==> config.mk <==
export PLATFORM = ihp-sg13g2
export DESIGN_NAME = wm8731_deserializer
export DESIGN_NICKNAME = d
export VERILOG_FILES = /design/src/rtl/wm8731_deserializer.sv
export SDC_FILE = /design/constraint.sdc
export NUM_CORES = 1
export LEC_CHECK = 0
export BUFFER_PORTS_ARGS = -buffer_cell sg13g2_buf_2
export CAP_MARGIN = 0
export CORE_UTILIZATION = 51
export DETAILED_ROUTE_END_ITERATION = 12
export PLACE_DENSITY = 0.88
export SETUP_SLACK_MARGIN = 0.5
export SYNTH_ARGS = -nofsm -noshare
export SYNTH_HDL_FRONTEND = slang
export SYNTH_SLANG_ARGS = --single-unit
export TNS_END_PERCENT = 30
==> constraint.sdc <==
create_clock -name clk -period 1.5 [get_ports clk]
set_clock_uncertainty 0.2 [all_clocks]
set_input_delay 0.45 -clock clk [delete_from_list [all_inputs] [get_ports clk]]
set_output_delay 0.45 -clock clk [all_outputs]
set_load 0.03 [all_outputs]
==> src/rtl/wm8731_deserializer.sv <==
// rtl/wm8731_deserializer.sv - WM8731 ADCDAT receiver: left-justified stereo frames to parallel samples
// Optional averaged mono output when WM8731_ADC_MONO_MIX_EN is defined.
module wm8731_deserializer #(
  parameter int DATA_W      = 16,
  parameter int SYNC_STAGES = 2
) (
  input  logic              clk,
  input  logic              reset,
  input  logic              en32k,
  input  logic              bclk,
  input  logic              adc_dat,
  output logic              adc_lr_ck,
  output logic [DATA_W-1:0] audio_l,
  output logic [DATA_W-1:0] audio_r,
  output logic              audio_valid,
`ifdef WM8731_ADC_MONO_MIX_EN
  output logic [DATA_W-1:0] audio_mix,
`endif
  output logic              locked
);
  localparam int CNT_W = $clog2(2 * DATA_W);
  localparam logic [CNT_W-1:0] LAST_L  = CNT_W'(DATA_W - 1);
  localparam logic [CNT_W-1:0] FIRST_R = CNT_W'(DATA_W);
  localparam logic [CNT_W-1:0] LAST_R  = CNT_W'(2 * DATA_W - 1);

  typedef enum logic {ALIGN, RUN} state_t;
  state_t state, state_nx;

  logic [SYNC_STAGES-1:0] sync_q;
  logic                   dat_s, bclk_q, rise, fall, do_align, sample_en;
  logic [CNT_W-1:0]       bit_cnt, cnt_nx;
  logic [DATA_W-2:0]      sh_l, sh_r;
  logic [DATA_W-1:0]      hold_l, word_l, word_r;

  assign dat_s  = sync_q[SYNC_STAGES-1];
  assign rise   = bclk & ~bclk_q;
  assign fall   = ~bclk & bclk_q;
  assign word_l = {sh_l, dat_s};
  assign word_r = {sh_r, dat_s};
  // Before the first alignment the counter is meaningless, so early rises are dropped.
  assign sample_en = rise && (state == RUN || locked);

`ifdef WM8731_ADC_MONO_MIX_EN
  logic signed [DATA_W:0]  mix_sum;
  logic        [DATA_W-1:0] mix_avg;
  assign mix_sum = $signed({hold_l[DATA_W-1], hold_l}) + $signed({word_r[DATA_W-1], word_r});
  assign mix_avg = DATA_W'(mix_sum >>> 1);
`endif

  always_ff @(posedge clk or negedge reset) begin
    if (!reset) state <= ALIGN;
    else        state <= state_nx;
  end

  always_comb begin
    state_nx = state;
    do_align = 1'b0;
    case (state)
      ALIGN: if (fall) begin
        state_nx = RUN;
        do_align = 1'b1;
      end
      RUN: if (en32k && fall) do_align = 1'b1;
           else if (en32k)    state_nx = ALIGN;
      default: state_nx = ALIGN;
    endcase
    cnt_nx = do_align ? '0 : bit_cnt + CNT_W'(1);
  end

  always_ff @(posedge clk or negedge reset) begin
    if (!reset) begin
      sync_q      <= '0;
      bclk_q      <= 1'b0;
      bit_cnt     <= '0;
      adc_lr_ck   <= 1'b1;
      sh_l        <= '0;
      sh_r        <= '0;
      hold_l      <= '0;
      audio_l     <= '0;
      audio_r     <= '0;
      audio_valid <= 1'b0;
      locked      <= 1'b0;
`ifdef WM8731_ADC_MONO_MIX_EN
      audio_mix   <= '0;
`endif
    end else begin
      sync_q      <= {sync_q[SYNC_STAGES-2:0], adc_dat};
      bclk_q      <= bclk;
      audio_valid <= 1'b0;
      if (fall) begin
        bit_cnt   <= cnt_nx;
        adc_lr_ck <= ~cnt_nx[CNT_W-1];
        if (do_align) begin
          sh_l <= '0;
          sh_r <= '0;
          // A steady-state en32k lands on the 31->0 wrap and changes nothing.
          if (bit_cnt != LAST_R) locked <= 1'b0;
        end
      end else if (sample_en) begin
        if (bit_cnt < FIRST_R) begin
          sh_l <= word_l[DATA_W-2:0];
          if (bit_cnt == LAST_L) hold_l <= word_l;
        end else begin
          sh_r <= word_r[DATA_W-2:0];
          if (bit_cnt == LAST_R) begin
            audio_l     <= hold_l;
            audio_r     <= word_r;
            audio_valid <= 1'b1;
            locked      <= 1'b1;
`ifdef WM8731_ADC_MONO_MIX_EN
            audio_mix   <= mix_avg;
`endif
          end
        end
      end
    end
  end
endmodule
==> ihp-sg13g2_excerpts/config.mk <==
# Excerpt of ihp-sg13g2/config.mk
# The design's config.mk overrides what is set with ?=.
export DONT_USE_CELLS += \
sg13g2_lgcp_1 \
sg13g2_sighold \
sg13g2_slgcp_1 \
sg13g2_dfrbp_2
export MIN_ROUTING_LAYER    ?= Metal2
export MAX_ROUTING_LAYER    ?= Metal5
==> ihp-sg13g2_excerpts/tech.lef <==
# Excerpt of ihp-sg13g2/lef/sg13g2_tech.lef
LAYER Metal1
  TYPE ROUTING ;
  DIRECTION HORIZONTAL ;
  PITCH 0.42 ;
  WIDTH 0.16 ;
END Metal1
LAYER Metal2
  TYPE ROUTING ;
  DIRECTION VERTICAL ;
  PITCH 0.48 ;
  WIDTH 0.20 ;
END Metal2
LAYER Metal3
  TYPE ROUTING ;
  DIRECTION HORIZONTAL ;
  PITCH 0.42 ;
  WIDTH 0.20 ;
END Metal3
LAYER Metal4
  TYPE ROUTING ;
  DIRECTION VERTICAL ;
  PITCH 0.48 ;
  WIDTH 0.20 ;
END Metal4
LAYER Metal5
  TYPE ROUTING ;
  DIRECTION HORIZONTAL ;
  PITCH 0.42 ;
  WIDTH 0.20 ;
END Metal5
# Excerpt of ihp-sg13g2/lef/sg13g2_stdcell.lef
SITE CoreSite
  CLASS CORE ;
  SIZE 0.48 BY 3.78 ;
END CoreSite
==> ihp-sg13g2_excerpts/setRC.tcl <==
# Excerpt of ihp-sg13g2/setRC.tcl
# kohm/um and pF/um, for estimates until the routed wires are extracted.
set_layer_rc -layer Metal2 -resistance 2.53519E-03 -capacitance 1.69121E-04
set_layer_rc -layer Metal3 -resistance 1.54329E-03 -capacitance 1.82832E-04
set_layer_rc -layer Metal4 -resistance 6.31424E-04 -capacitance 1.66454E-04
set_layer_rc -layer Metal5 -resistance 6.84051E-04 -capacitance 8.57431E-05
set_wire_rc -signal -resistance 2.07259E-03 -capacitance 1.73072E-04
set_wire_rc -clock -resistance 2.48603E-03 -capacitance 1.44812E-04
==> ihp-sg13g2_excerpts/cells.lib <==
/* Excerpt of the cell library that the flow read, with its values unchanged. It holds, for a
   selection of cell families, the type with the most total area after synthesis (run 1). Some cells
   of the worst setup path after synthesis (run 1) are included. Delay tables are given for some
   arcs of that path, cut to the rows and columns near its slews and loads. Of an arc's conditions,
   only those that set its delay on the path are kept. Everything else is left out. */
/* ihp-sg13g2/lib/sg13g2_stdcell_typ_1p20V_25C.lib */
library (sg13g2_stdcell_typ_1p20V_25C) {
  delay_model : table_lookup;
  capacitive_load_unit (1,pf);
  leakage_power_unit : "1pW";
  time_unit : "1ns";
  voltage_unit : "1V";
  nom_temperature : 25;
  nom_voltage : 1.2;
  operating_conditions (sg13g2_stdcell_typ_1p20V_25C) {
    process : 1;
    temperature : 25;
    voltage : 1.2;
  }
  lu_table_template (TIMING_DELAY_7x7ds1) {
    variable_1 : input_net_transition;
    variable_2 : total_output_net_capacitance;
  }
  cell (sg13g2_buf_8) {
    area : 23.5872;
    pin (X) {
      direction : "output";
      function : "A";
      timing () {
        related_pin : "A";
        timing_sense : positive_unate;
        timing_type : combinational;
        cell_rise (TIMING_DELAY_7x7ds1) {
          index_1 ("0.0186, 0.0966, 0.174");
          index_2 ("0.001, 0.1872");
          values ( \
            "0.0558704, 0.128711", \
            "0.0936785, 0.167695", \
            "0.118276, 0.194256" \
          );
        }
      }
    }
    pin (A) {
      direction : "input";
      capacitance : 0.00856578;
    }
  }
  cell (sg13g2_dfrbpq_1) {
    area : 48.9888;
    cell_leakage_power : 510.516;
    pin (Q) {
      direction : "output";
      function : "IQ";
    }
    pin (CLK) {
      direction : "input";
      capacitance : 0.00276968;
    }
    pin (D) {
      direction : "input";
      capacitance : 0.00141962;
    }
    pin (RESET_B) {
      direction : "input";
      capacitance : 0.00508666;
    }
    ff (IQ,IQN) {
      clear : "RESET_B'";
      clocked_on : "CLK";
      next_state : "D";
    }
  }
  cell (sg13g2_mux2_1) {
    area : 18.144;
    cell_leakage_power : 246.339;
    pin (X) {
      direction : "output";
      function : "(!S*A0)+(S*A1)";
      timing () {
        related_pin : "S";
        timing_sense : negative_unate;
        timing_type : combinational;
        when : "(A0 * !A1)";
        cell_fall (TIMING_DELAY_7x7ds1) {
          index_1 ("0.0186, 0.0966");
          index_2 ("0.001, 0.0234");
          values ( \
            "0.138607, 0.204684", \
            "0.171992, 0.237997" \
          );
        }
      }
    }
    pin (A0) {
      direction : "input";
      capacitance : 0.00278055;
    }
    pin (A1) {
      direction : "input";
      capacitance : 0.00288461;
    }
    pin (S) {
      direction : "input";
      capacitance : 0.00505031;
    }
  }
  cell (sg13g2_nand2_1) {
    area : 7.2576;
    cell_leakage_power : 81.2456;
    pin (Y) {
      direction : "output";
      function : "!(A*B)";
    }
    pin (A) {
      direction : "input";
      capacitance : 0.00288593;
    }
    pin (B) {
      direction : "input";
      capacitance : 0.00297812;
    }
  }
  cell (sg13g2_nand2b_2) {
    area : 14.5152;
    pin (Y) {
      direction : "output";
      function : "!(!A_N*B)";
      timing () {
        related_pin : "B";
        timing_sense : negative_unate;
        timing_type : combinational;
        cell_fall (TIMING_DELAY_7x7ds1) {
          index_1 ("0.0186, 0.0966, 0.174");
          index_2 ("0.001, 0.0468");
          values ( \
            "0.0274965, 0.129096", \
            "0.0485484, 0.170376", \
            "0.0602434, 0.206255" \
          );
        }
      }
    }
    pin (A_N) {
      direction : "input";
      capacitance : 0.00219968;
    }
    pin (B) {
      direction : "input";
      capacitance : 0.00561566;
    }
  }
  cell (sg13g2_nor2b_2) {
    area : 12.7008;
    pin (Y) {
      direction : "output";
      function : "!(A+!B_N)";
      timing () {
        related_pin : "B_N";
        timing_sense : positive_unate;
        timing_type : combinational;
        cell_rise (TIMING_DELAY_7x7ds1) {
          index_1 ("0.0966, 0.174, 0.3294, 0.6408");
          index_2 ("0.001, 0.0468");
          values ( \
            "0.116584, 0.252127", \
            "0.14183, 0.278166", \
            "0.178896, 0.316831", \
            "0.230183, 0.372619" \
          );
        }
      }
    }
    pin (A) {
      direction : "input";
      capacitance : 0.00567165;
    }
    pin (B_N) {
      direction : "input";
      capacitance : 0.00268047;
    }
  }
  cell (sg13g2_nor3_2) {
    area : 16.3296;
    pin (Y) {
      direction : "output";
      function : "!(A+B+C)";
      timing () {
        related_pin : "B";
        timing_sense : negative_unate;
        timing_type : combinational;
        cell_rise (TIMING_DELAY_7x7ds1) {
          index_1 ("0.0186, 0.0966");
          index_2 ("0.001, 0.0468, 0.078");
          values ( \
            "0.0646975, 0.269395, 0.406645", \
            "0.0892436, 0.298488, 0.43628" \
          );
        }
      }
    }
    pin (A) {
      direction : "input";
      capacitance : 0.00575969;
    }
    pin (B) {
      direction : "input";
      capacitance : 0.0057518;
    }
    pin (C) {
      direction : "input";
      capacitance : 0.00557185;
    }
  }
  cell (sg13g2_o21ai_1) {
    area : 9.072;
    cell_leakage_power : 126.64;
    pin (Y) {
      direction : "output";
      function : "!((A1+A2)*B1)";
    }
    pin (A1) {
      direction : "input";
      capacitance : 0.00337155;
    }
    pin (A2) {
      direction : "input";
      capacitance : 0.0033406;
    }
    pin (B1) {
      direction : "input";
      capacitance : 0.00320963;
    }
  }
}
### After elaboration in Yosys (flattened, before gate mapping)

Cells that the tools add are included.

* flip-flop bits (word level): 90
* input port bits: 5
* output and inout port bits: 35

* $add $sub $neg: 1
* magnitude comparators: 1
* equality and inequality tests: 6
* multiplexer cells: 24
* bitwise gates (word level): 8
* reductions and logical operators: 11

Operator list (number)
* two-way mux 15 bit: 7
* two-way mux 1 bit: 14
* AND reduction 4 bit: 2
* NOT 1 bit: 6
* AND reduction 3 bit: 2
* nonzero test 2 bit: 3
* adder 5 x 1 -> 5 bit (second input constant): 1
* equality test 5 x 4 -> 1 bit (second input constant): 1
* equality test 5 bit (second input constant): 1
* less-than comparator 5 bit (second input constant): 1
* two-way mux 5 bit: 1
* inequality test 5 bit (second input constant): 1
* AND reduction 5 bit: 1
* inequality test 2 x 1 -> 1 bit (second input constant): 2
* one-hot mux 1 bit (2 select lines): 2
* AND 1 bit: 2
* logical AND 1 bit: 2
* inequality test 2 bit (second input constant): 1
* logical OR 1 bit: 1

### Longest topological paths before layout

Gate-level depths: netlist (run 1).

* depth after elaboration: 7
* gate-level depth with buffers: 6

### Least setup slack after synthesis (run 1)

No wires, ideal clock.

* path kind: input to register
* start point: input bclk
* end point: register hold_l[10]
* setup time: 122 ps
* arrival: 1195 ps
* required time: 1178 ps
* path slack: -17 ps
* stages on the path: 6
* path buffers: 2
* cell sequence: nand2b_2 nor3_2 nor2b_2 buf_8 buf_8 mux2_1

* longest elaborated chain between the ends: 4
* elaborated cells between the ends (all ways): 6
* classes of those cells: bitwise: 4; reduce/logical: 2

Ends and longest elaborated chain
* start, declared: RTL line 10 `input logic bclk,`
* NOT 1 bit: RTL line 37 `assign fall = ~bclk & bclk_q;`
* AND 1 bit: RTL line 37
* NOT 1 bit (no source line)
* AND reduction 4 bit (no source line) (*)
* end signal, assigned: RTL line 102 `if (bit_cnt == LAST_L) hold_l <= word_l;`
* end, declared: RTL line 33 `logic [DATA_W-1:0] hold_l, word_l, word_r;`

Every way passes the cells marked *; elsewhere a longest branch is shown, timed or not.
A chain may end at the register's enable or synchronous reset.

### Worst setup path after layout (run 1)

* start point: register audio_r[7]
* end point: output audio_r[7]

RTL lines
* start, declared: RTL line 14 `output logic [DATA_W-1:0] audio_r,`
* start signal, assigned: RTL line 107 `audio_r <= word_r;`

No word-level cell between the ends.

### Use of the excerpt's cells after synthesis (run 1)

Cells by type
* dfrbpq_1: number 90, area of all instances 4409.0 um^2
* mux2_1: number 37, area of all instances 671.3 um^2
* o21ai_1: number 49, area of all instances 444.5 um^2
* nand2_1: number 48, area of all instances 348.4 um^2
* buf_8: number 4, area of all instances 94.3 um^2
* nor3_2: number 2, area of all instances 32.7 um^2
* nand2b_2: number 1, area of all instances 14.5 um^2
* nor2b_2: number 1, area of all instances 12.7 um^2
* other types (14): number 65, area of all instances 486.3 um^2
* total: number 297, area of all instances 6513.7 um^2

### Cell delays on the worst setup path before layout (run 1)

No wires, ideal clock.

* path kind: input to register
* arrival at the input port: 0.4500 ns

Arcs
* nand2b_2: timing arc B -> Y, edges rise -> fall, slew at the input 0.0000 ns, load capacitance 0.0196 pF, arc delay 0.0618 ns
* nor3_2: timing arc B -> Y, edges fall -> rise, slew at the input 0.0721 ns, load capacitance 0.0228 pF, arc delay 0.1807 ns
* nor2b_2: timing arc B_N -> Y, edges rise -> rise, slew at the input 0.1825 ns, load capacitance 0.0087 pF, arc delay 0.1668 ns
* buf_8: timing arc A -> X, edges rise -> rise, slew at the input 0.0860 ns, load capacitance 0.0393 pF, arc delay 0.1037 ns
* buf_8: timing arc A -> X, edges rise -> rise, slew at the input 0.0357 ns, load capacitance 0.0510 pF, arc delay 0.0838 ns
* mux2_1: timing arc S -> X, edges rise -> fall, slew at the input 0.0392 ns, load capacitance 0.0014 pF, arc delay 0.1487 ns

* arrival: 1.1954 ns
* required time: 1.1782 ns
* path slack: -0.0172 ns

==> flow_metrics.py, run 1 <==
metrics = {
    "synth": {
        "synth_seq_cells": 90,
        "yosys.cell_count.top_type": "dfrbpq_1",
        "yosys-top-cells-area": "dfrbpq_1, mux2_1, o21ai_1",
        "post_synth.cell_area_avg_um2": 21.9,
        "synth_ff_type": "dfrbpq_1",
        "synth.top_cell.area_share": 0.677,
        "synth_commonest_cells": "dfrbpq_1, o21ai_1, nand2_1",
        "yosysTopAreaCell": "dfrbpq_1",
        "syn-num-nets": 302,
        "syn_inst": 297,
        "ys_warn_count": 1,
        "synthesis.area_um2": 6510,
        "seq_area_frac_synth": 0.677,
        "synth.distinct_cells": 22,
    },
    "timing": {
        "worst_slew_pin_slew_ns": 0.221,
        "finalHoldViolCount": 1,
        "slew_headroom": 0.912,
        "rsz0062_at_grt": "yes",
        "drv_fanout": 1,
        "finalCritPeriodShare": 0.858,
        "maxSlewViolCount": 0,
        "finalSetupTns_ns": 0,
        "fin_ws_ns": 0.213,
        "fmax_mhz": 777,
        "whs_ns": -0.00201,
        "setup_viol": 0,
        "finalCriticalPeriod_ns": 1.29,
    },
    "min_path": {
        "holdPathStages": 0,
        "holdPathEnd": "sync_q[1]",
        "min_from": "sync_q[0]",
        "hold_class": "flip-flop to flip-flop",
    },
    "critical_path": {
        "start_kind": "flip-flop",
        "crit_path_max_fanout": 2,
        "cp_cell_sequence": "buf_8",
        "ff2ff_path_depth": 5,
        "path_buf_inv": 1,
        "cp_top_family": "flip-flops",
        "criticalPathCategory": "flip-flop to primary output",
        "crit_path_max_incr_delay_ns": 0.21,
        "cp_data_required_time_ns": 0.85,
        "crit_arrival_ns": 0.64,
        "r2r_slack_ns": 0.23,
        "cp_slowest_cell": "dfrbpq_1",
        "endpoint_kind": "primary output",
        "r2r_end": "audio_l[5]",
        "reg2reg_from": "bit_cnt[0]",
    },
    "run": {
        "max_cap_viol_count": 0,
    },
    "drt": {
        "drt_iter0_markers": 127,
        "vias_per_cell": 5.70,
        "ant_nets": 0,
        "wl_mm": 10.4,
        "num_vias": 2441,
        "wl_per_cell_um": 24.4,
        "drc": 0,
        "dr.pass1.iters": 4,
    },
    "floorplan": {
        "die_h_um": 148,
        "io_pins": 40,
        "start_util": 0.529,
        "tap-cell-count": 0,
        "die_x_um": 148,
        "die_area_um2": 21900,
        "num_rows": 29,
        "core_area_um2": 12300,
    },
    "clock_network": {
        "clk_path_buf_depth": 2,
        "htreeDepth": 4,
        "cts_made_buffers": 17,
        "clk_latency_ns": 0.33,
        "cts_root_buffer": "buf_4",
        "cts.sinks": 90,
        "cts_tree": "built",
        "clk_pin_slew_ns": 0.03,
    },
    "placement": {
        "io_buffers": 39,
        "pre_cts_slack_ns": -0.0464,
        "place_hpwl_mm": 6.99,
        "dpl_cell_area_um2": 7200,
        "gp_congestion": 0.465,
        "dp.cells": 366,
    },
    "cells_and_area": {
        "syn_to_final_growth_pct": 33.0,
        "seqCellArea_um2": 4470,
        "fillers": 506,
        "stdcell_area_um2": 8660,
        "antenna_cells": 0,
        "fin_util": 0.704,
        "drive_gt1_frac": 0.299,
        "fin_cells": 428,
        "nets": 429,
        "multiInputGateArea_um2": 1770,
    },
    "status": {
        "violations": "negative hold slack, max-fanout violations",
        "status": "finished with violations",
    },
    "power": {
        "ir_drop_uv": 5160,
        "p_leak_nw": 314,
        "powerDensity_nw_per_um2": 561,
    },
    "grt": {
        "grtUsageTotal": 0.0653,
        "grt_overflow": 0,
        "antenna_found_initial": 0,
        "grt_max_degree": 17,
        "grt_pass1_wl_mm": 15.9,
        "grt_pass1_vias": 2449,
    },
}
kinds of logic after synthesis:
group	Yosys count	synth area share
DFF	90	0.677
and+or+nand+nor	73	0.0942
AOI/OAI and AO/OA	51	0.0710
buffers and inverters	45	0.0526
muxes	37	0.103
xor gates and xnor gates	1	0.00223
stage by stage:
stage	hold WS, ns	power, W
floorplan	-0.0164	0.00337
global placement	-0.0155	0.00344
detailed placement	-0.00914	0.00345
CTS	0.00130	0.00486
global route	0.00635	0.00500
finish	-0.00201	0.00486
layer usage:
| layer | track usage | vias up | wire (µm) |
|---|---|---|---|
| Metal2 | 0.176 | 1097 | 6130 |
| Metal3 | 0.0945 | 40 | 4080 |
| Metal1 | - | 1304 | - |
| Metal5 | 0 | - | 0 |
| Metal4 | 0.000211 | 0 | 238 |
how the worst max path moves through the flow:
stage               startpoint          to  cells past startpoint
floorplan                 bclk  hold_l[10]                      6
finish              audio_r[7]  audio_r[7]                      1
global route         adc_lr_ck   adc_lr_ck                      2
CTS                  adc_lr_ck   adc_lr_ck                      2
global placement          bclk  hold_l[15]                      6
detailed placement        bclk  hold_l[11]                      6
power by group:
part	switching [W]	internal, W
logic	0.0000934	0.0000796
registers	0.0000183	0.00328
clock network	0.000574	0.000816
total	0.000686	0.00417
layout make-up:
class	instances	share of cell area
timing repair buffer	121	0.211
inverter	32	0.0203
clock inverter	6	0.00377
multi-input combinational	162	0.204
clock buffer	17	0.0452
sequential	90	0.516
registers in the layout, indices dropped and copies added, names as in the netlist, 2 cells and up:
register,cells
audio_l,16
audio_r,16
bit_cnt,5
hold_l,16
sh_l,15
sh_r,15
sync_q,2
placed cells by master, fill, tap and decap left out:
master         instances
a21oi_1                2
buf_1                 48
buf_16                 4
buf_2                 19
buf_4                  6
buf_8                 60
dfrbpq_1              59
dfrbpq_2              31
dlygate4sd3_1          1
inv_1                 37
inv_2                  1
mux2_1                37
nand2_1               48
nand2b_1               7
nand2b_2               1
nand3_1                1
nand4_1                1
nor2_1                 2
nor2_2                 1
nor2b_1                2
nor2b_2                1
nor3_1                 3
nor3_2                 2
nor4_2                 1
o21ai_1               49
or2_1                  1
or2_2                  1
or4_1                  1
xnor2_1                1
timing repair:
item,4_1_cts,5_1_grt
setup buffers,20,18
gates resized for setup,74,43
gates cloned,0,0
endpoints found under the setup margin,121,122
hold buffers,1,0
pin swaps,4,8
hold endpoints to repair,1,0
Power figures use the tool's default switching activity.
==> run 2, diff against run 1 <==
Settings changed: MAX_ROUTING_LAYER set to Metal4.
==> run 2 against run 1 <==
Net effect:
- the run still ends with negative hold slack, max-fanout violations unresolved
- die area is the same
- design area fell by 0.63%
- sequential share of layout area grew 0.26 points
- wire length is 1.2% lower
- combinational power about the same
- flip-flop and latch count unchanged
- non-clock buffer count is 5 lower
- critical path depth did not move
- count of clock-buffer cells in the layout unchanged
- worst hold slack barely moved
- critical endpoint is now audio_l[3]
==> flow_metrics.py, run 2 (same netlist as run 1, synthesis figures left out) <==
metrics = {
    "placement": {
        "pre_cts_slack_ns": -0.0464,
        "io_buffers": 39,
        "dp.cells": 366,
        "place_hpwl_mm": 6.99,
        "gp_congestion": 0.572,
    },
    "grt": {
        "grt_overflow": 0,
        "antenna_found_initial": 0,
        "grt_pass1_wl_mm": 15.9,
        "grtUsageTotal": 0.0906,
        "grt_pass1_vias": 2474,
        "grt_max_degree": 17,
    },
    "timing": {
        "fin_ws_ns": 0.214,
        "finalCritPeriodShare": 0.857,
        "finalCriticalPeriod_ns": 1.29,
        "worst_slew_pin_slew_ns": 0.221,
        "fmax_mhz": 778,
        "slew_headroom": 0.912,
        "rsz0062_at_grt": "yes",
        "finalHoldViolCount": 1,
        "setup_viol": 0,
        "finalSetupTns_ns": 0,
        "drv_fanout": 1,
        "maxSlewViolCount": 0,
        "whs_ns": -0.00237,
    },
    "cells_and_area": {
        "final_cell_mix": "dfrbpq_1, buf_8, o21ai_1, nand2_1, buf_1",
        "multiInputGateArea_um2": 1770,
        "nets": 424,
        "fin_cells": 423,
        "antenna_cells": 0,
        "final_common_cell": "dfrbpq_1",
        "drive_gt1_frac": 0.298,
        "seqCellArea_um2": 4460,
        "syn_to_final_growth_pct": 32.1,
        "reg_top3": "audio_l: 16 flops, audio_r: 16 flops, hold_l: 16 flops",
        "fillers": 505,
    },
    "critical_path": {
        "crit_arrival_ns": 0.64,
        "crit_path_max_incr_delay_ns": 0.21,
        "start_kind": "flip-flop",
        "cp_top_family": "flip-flops",
        "crit_path_max_fanout": 2,
        "criticalPathCategory": "flip-flop to primary output",
        "cp_slowest_cell": "dfrbpq_1",
        "path_buf_inv": 1,
        "cp_cell_sequence": "buf_8",
        "cp_data_required_time_ns": 0.85,
        "endpoint_kind": "primary output",
    },
    "drt": {
        "wl_metal3_mm": 4.03,
        "dr.pass1.iters": 4,
        "num_vias": 2417,
        "metal2Wirelength_mm": 6.04,
        "drc": 0,
        "wl_per_cell_um": 24.4,
        "wl_mm": 10.3,
        "vias_per_cell": 5.71,
        "ant_nets": 0,
        "wl_metal4_um": 247,
        "drt_iter0_markers": 119,
    },
    "floorplan": {
        "core_area_um2": 12300,
        "num_rows": 29,
        "die_x_um": 148,
        "io_pins": 40,
        "die_h_um": 148,
        "start_util": 0.529,
        "tap-cell-count": 0,
        "die_area_um2": 21900,
    },
    "clock_network": {
        "clk_path_buf_depth": 2,
        "cts.sinks": 90,
        "clk_pin_slew_ns": 0.04,
        "cts_tree": "built",
        "cts_made_buffers": 17,
        "htreeDepth": 4,
        "clk_latency_ns": 0.33,
        "cts_root_buffer": "buf_4",
    },
    "power": {
        "ir_drop_uv": 5160,
        "p_leak_nw": 317,
        "powerDensity_nw_per_um2": 564,
    },
    "min_path": {
        "hold_class": "flip-flop to flip-flop",
    },
    "status": {
        "status": "finished with violations",
        "violations": "negative hold slack, max-fanout violations",
    },
    "run": {
        "max_cap_viol_count": 0,
    },
}
## run 2: metrics by stage
step / total power, W / area (µm²) / utilization
6_report: 0.00485 / 8610 / 0.699
5_1_grt: 0.00499 / 8610 / 0.699
4_1_cts: 0.00486 / 8230 / 0.669
3_5_place_dp: 0.00345 / 7200 / 0.584
3_3_place_gp: 0.00344 / 7200 / 0.584
2_1_floorplan: 0.00337 / 6540 / -
## run 2: cell type report
| type | count | share of cell area |
|---|---|---|
| multi-input cells | 162 | 0.205 |
| clock buffers | 17 | 0.0455 |
| flip-flops and latches | 90 | 0.518 |
| repair buffers | 116 | 0.207 |
| clock inverters | 6 | 0.00379 |
| inverters | 32 | 0.0204 |
## run 2: path summary, 6_finish.rpt
check | from | depth (start not counted) | slack (ns) | endpoint
setup / recovery | audio_l[3] | 1 | 0.21 | audio_l[3]
hold / removal | sync_q[0] | 0 | -0.002 | sync_q[1]
setup reg to reg | bit_cnt[0] | 5 | 0.23 | audio_l[5]
hold reg to reg | sync_q[0] | 0 | -0.002 | sync_q[1]
max in group asynchronous | reset | 3 | 0.61 | audio_valid
min in group asynchronous | reset | 1 | 0.15 | audio_l[12]
## run 2: routing by layer
metal	GRT usage	part of all wire	up-vias
Metal1	-	-	1294
Metal2	0.177	0.59	1083
Metal3	0.0937	0.39	40
Metal4	0.000211	0.024	0
Metal5	-	0	-
## run 2: worst register-to-register path: cells and delay by family, from the launching register on
kind / cells / stage delay, ns
buf+inv: 2 / 0.26
simple gates: 2 / 0.32
flops: 1 / 0.21
mux: 1 / 0.16
## run 2: where the power goes
part	internal, W	switching, W	total, W
registers	0.00328	0.0000177	0.00329
clock network	0.000815	0.000572	0.00139
logic	0.0000777	0.0000928	0.000171
total	0.00417	0.000683	0.00485
## run 2: timing repair
action | 4_1_cts | 5_1_grt
endpoints found under the hold margin | 1 | 0
endpoints found under the setup margin | 121 | 122
pin swaps | 4 | 8
setup buffers | 20 | 13
hold buffers | 1 | 0
resized for setup | 74 | 39
==> run 3, diff against run 2 <==
Settings changed: CORE_UTILIZATION 51 to 61, PLACE_DENSITY 0.88 to 0.95.
Clock period 1.5 ns to 1.6 ns, I/O delays scaled along.
==> run 3 against run 2 <==
Net effect:
- the run still ends with negative hold slack, max-fanout violations unresolved
- register-to-register slack lost 0.05 ns
- largest cell class unchanged
- sequential power decreased by 6.1%
- critical endpoint is now audio_l[3]
- core utilization rose by 16 points
==> flow_metrics.py, run 3 (same netlist as run 1, synthesis figures left out) <==
metrics = {
    "status": {
        "violations": "negative hold slack, max-fanout violations",
        "status": "finished with violations",
    },
    "grt": {
        "grt_pass1_wl_mm": 22.6,
        "antenna_found_initial": 0,
        "grt_max_degree": 17,
        "grt_overflow": 0,
        "grtUsageTotal": 0.151,
        "grt_pass1_vias": 2875,
    },
    "min_path": {
        "hold_class": "flip-flop to flip-flop",
        "holdPathEnd": "sync_q[1]",
        "min_from": "sync_q[0]",
        "holdPathStages": 0,
    },
    "critical_path": {
        "endpoint_kind": "flip-flop",
        "cp_slowest_cell": "dfrbpq_1",
        "reg2reg_from": "bit_cnt[4]",
        "ff2ff_path_depth": 5,
        "r2r_end": "audio_l[3]",
        "cp_top_family": "simple AND/OR/NAND/NOR gates",
        "r2r_slack_ns": 0.18,
        "worstSetupPathDepth": 5,
        "path_buf_inv": 2,
        "crit_path_max_fanout": 6,
        "criticalPathCategory": "flip-flop to flip-flop",
        "crit_path_max_incr_delay_ns": 0.25,
        "start_kind": "flip-flop",
        "cp_cell_sequence": "nand2_1 -> nor4_2 -> buf_8 -> buf_2 -> mux2_1",
        "cp_data_required_time_ns": 1.62,
        "crit_arrival_ns": 1.44,
    },
    "cells_and_area": {
        "fillers": 217,
        "reg_top3": "audio_l: 16 flops, audio_r: 16 flops, hold_l: 16 flops",
        "drive_gt1_frac": 0.304,
        "final_cell_mix": "dfrbpq_1, buf_8, buf_1, o21ai_1, nand2_1",
        "antenna_cells": 0,
        "syn_to_final_growth_pct": 32.5,
        "nets": 432,
        "final_common_cell": "dfrbpq_1",
    },
    "timing": {
        "drv_fanout": 1,
        "slew_headroom": 0.890,
        "finalCriticalPeriod_ns": 1.42,
        "whs_ns": -0.00151,
        "finalHoldViolCount": 1,
        "maxSlewViolCount": 0,
        "finalCritPeriodShare": 0.885,
        "fin_ws_ns": 0.184,
        "setup_viol": 0,
        "fmax_mhz": 706,
        "worst_slew_pin_slew_ns": 0.275,
        "finalSetupTns_ns": 0,
        "rsz0062_at_grt": "yes",
    },
    "clock_network": {
        "cts_hold_buf": 0,
        "cts_root_buffer": "buf_4",
        "htreeDepth": 4,
        "cts.sinks": 90,
        "clk_pin_slew_ns": 0.04,
        "cts_made_buffers": 17,
        "cts_tree": "built",
        "clk_latency_ns": 0.34,
        "clk_path_buf_depth": 2,
    },
    "floorplan": {
        "tap-cell-count": 0,
        "die_h_um": 138,
        "core_area_um2": 10100,
        "io_pins": 40,
        "die_area_um2": 19100,
        "die_x_um": 138,
        "num_rows": 26,
        "start_util": 0.645,
    },
    "power": {
        "p_leak_nw": 200,
        "power_w": 0.00467,
        "ir_drop_uv": 7340,
        "powerDensity_nw_per_um2": 542,
    },
    "drt": {
        "dr.pass1.iters": 6,
        "wl_mm": 18.4,
        "vias_per_cell": 7.44,
        "wl_metal4_mm": 2.54,
        "top_layer_used": "Metal4",
        "wl_metal3_mm": 6.91,
        "metal2Wirelength_mm": 8.93,
        "drc": 0,
        "ant_nets": 0,
        "num_vias": 3205,
        "wl_per_cell_um": 42.6,
        "drt_iter0_markers": 483,
    },
    "run": {
        "max_cap_viol_count": 0,
    },
    "placement": {
        "io_buffers": 39,
        "pre_cts_slack_ns": 0.00292,
        "place_hpwl_mm": 7.50,
        "gp_congestion": 0.601,
    },
}
[run 3: changes by cell type in the layout (fill, tap and decap cells not counted), sizes merged]
| cell | before | now |
|---|---|---|
| dlygate4sd3 | 1 | 0 |
| buf | 132 | 141 |
[run 3: cell type report]
cell class	instances	area, µm²	area share
Sequential cell	90	4460	0.517
Multi-Input combinational cell	162	1790	0.207
Timing Repair Buffer	124	1780	0.206
Clock buffer	17	392	0.0454
Inverter	32	178	0.0206
Clock inverter	6	32.7	0.00378
[run 3: report_power, final]
group / internal (W) / switching (W) / total [W]
combinational: 0.0000737 / 0.000113 / 0.000187
sequential: 0.00307 / 0.0000193 / 0.00309
clock: 0.000767 / 0.000633 / 0.00140
[run 3: per-stage QoR]
stage,std cells,utilization,area (µm²),hold WS (ns)
finish,431,0.855,8630,-0.00151
global route,431,0.855,8630,0.00590
CTS,413,0.812,8200,0.00129
detailed placement,366,0.704,7110,-0.0138
global placement,366,0.704,7110,-0.0161
floorplan,297,-,6540,-0.0164
[run 3: worst max path at each step]
stage                          start         end  slack [ns]
final                     bit_cnt[4]  audio_l[3]        0.18
after global routing      bit_cnt[4]  audio_l[3]        0.16
after floorplan                 bclk  hold_l[10]        0.06
after global placement          bclk  hold_l[11]        0.06
after detailed placement        bclk   hold_l[1]       0.003
after CTS                  adc_lr_ck   adc_lr_ck        0.27
[run 3: per-layer routing]
layer | GRT usage | vias up
Metal5 | - | -
Metal4 | 0.0166 | 0
Metal2 | 0.306 | 1556
Metal1 | - | 1311
Metal3 | 0.135 | 338
[run 3: worst register-to-register path, delay by kind of cell (launching register included)]
family	cells	stage delay (ns)
buffers and inverters	2	0.27
flip-flops	1	0.25
multiplexers	1	0.18
AND/OR/NAND/NOR	2	0.39
[run 3: repair_timing]
| item | CTS | global route |
|---|---|---|
| endpoints found under the hold margin | 0 | 0 |
| setup buffers | 24 | 18 |
| setup endpoints to repair | 119 | 121 |
| gates resized for setup | 85 | 47 |
| pin swaps | 9 | 8 |
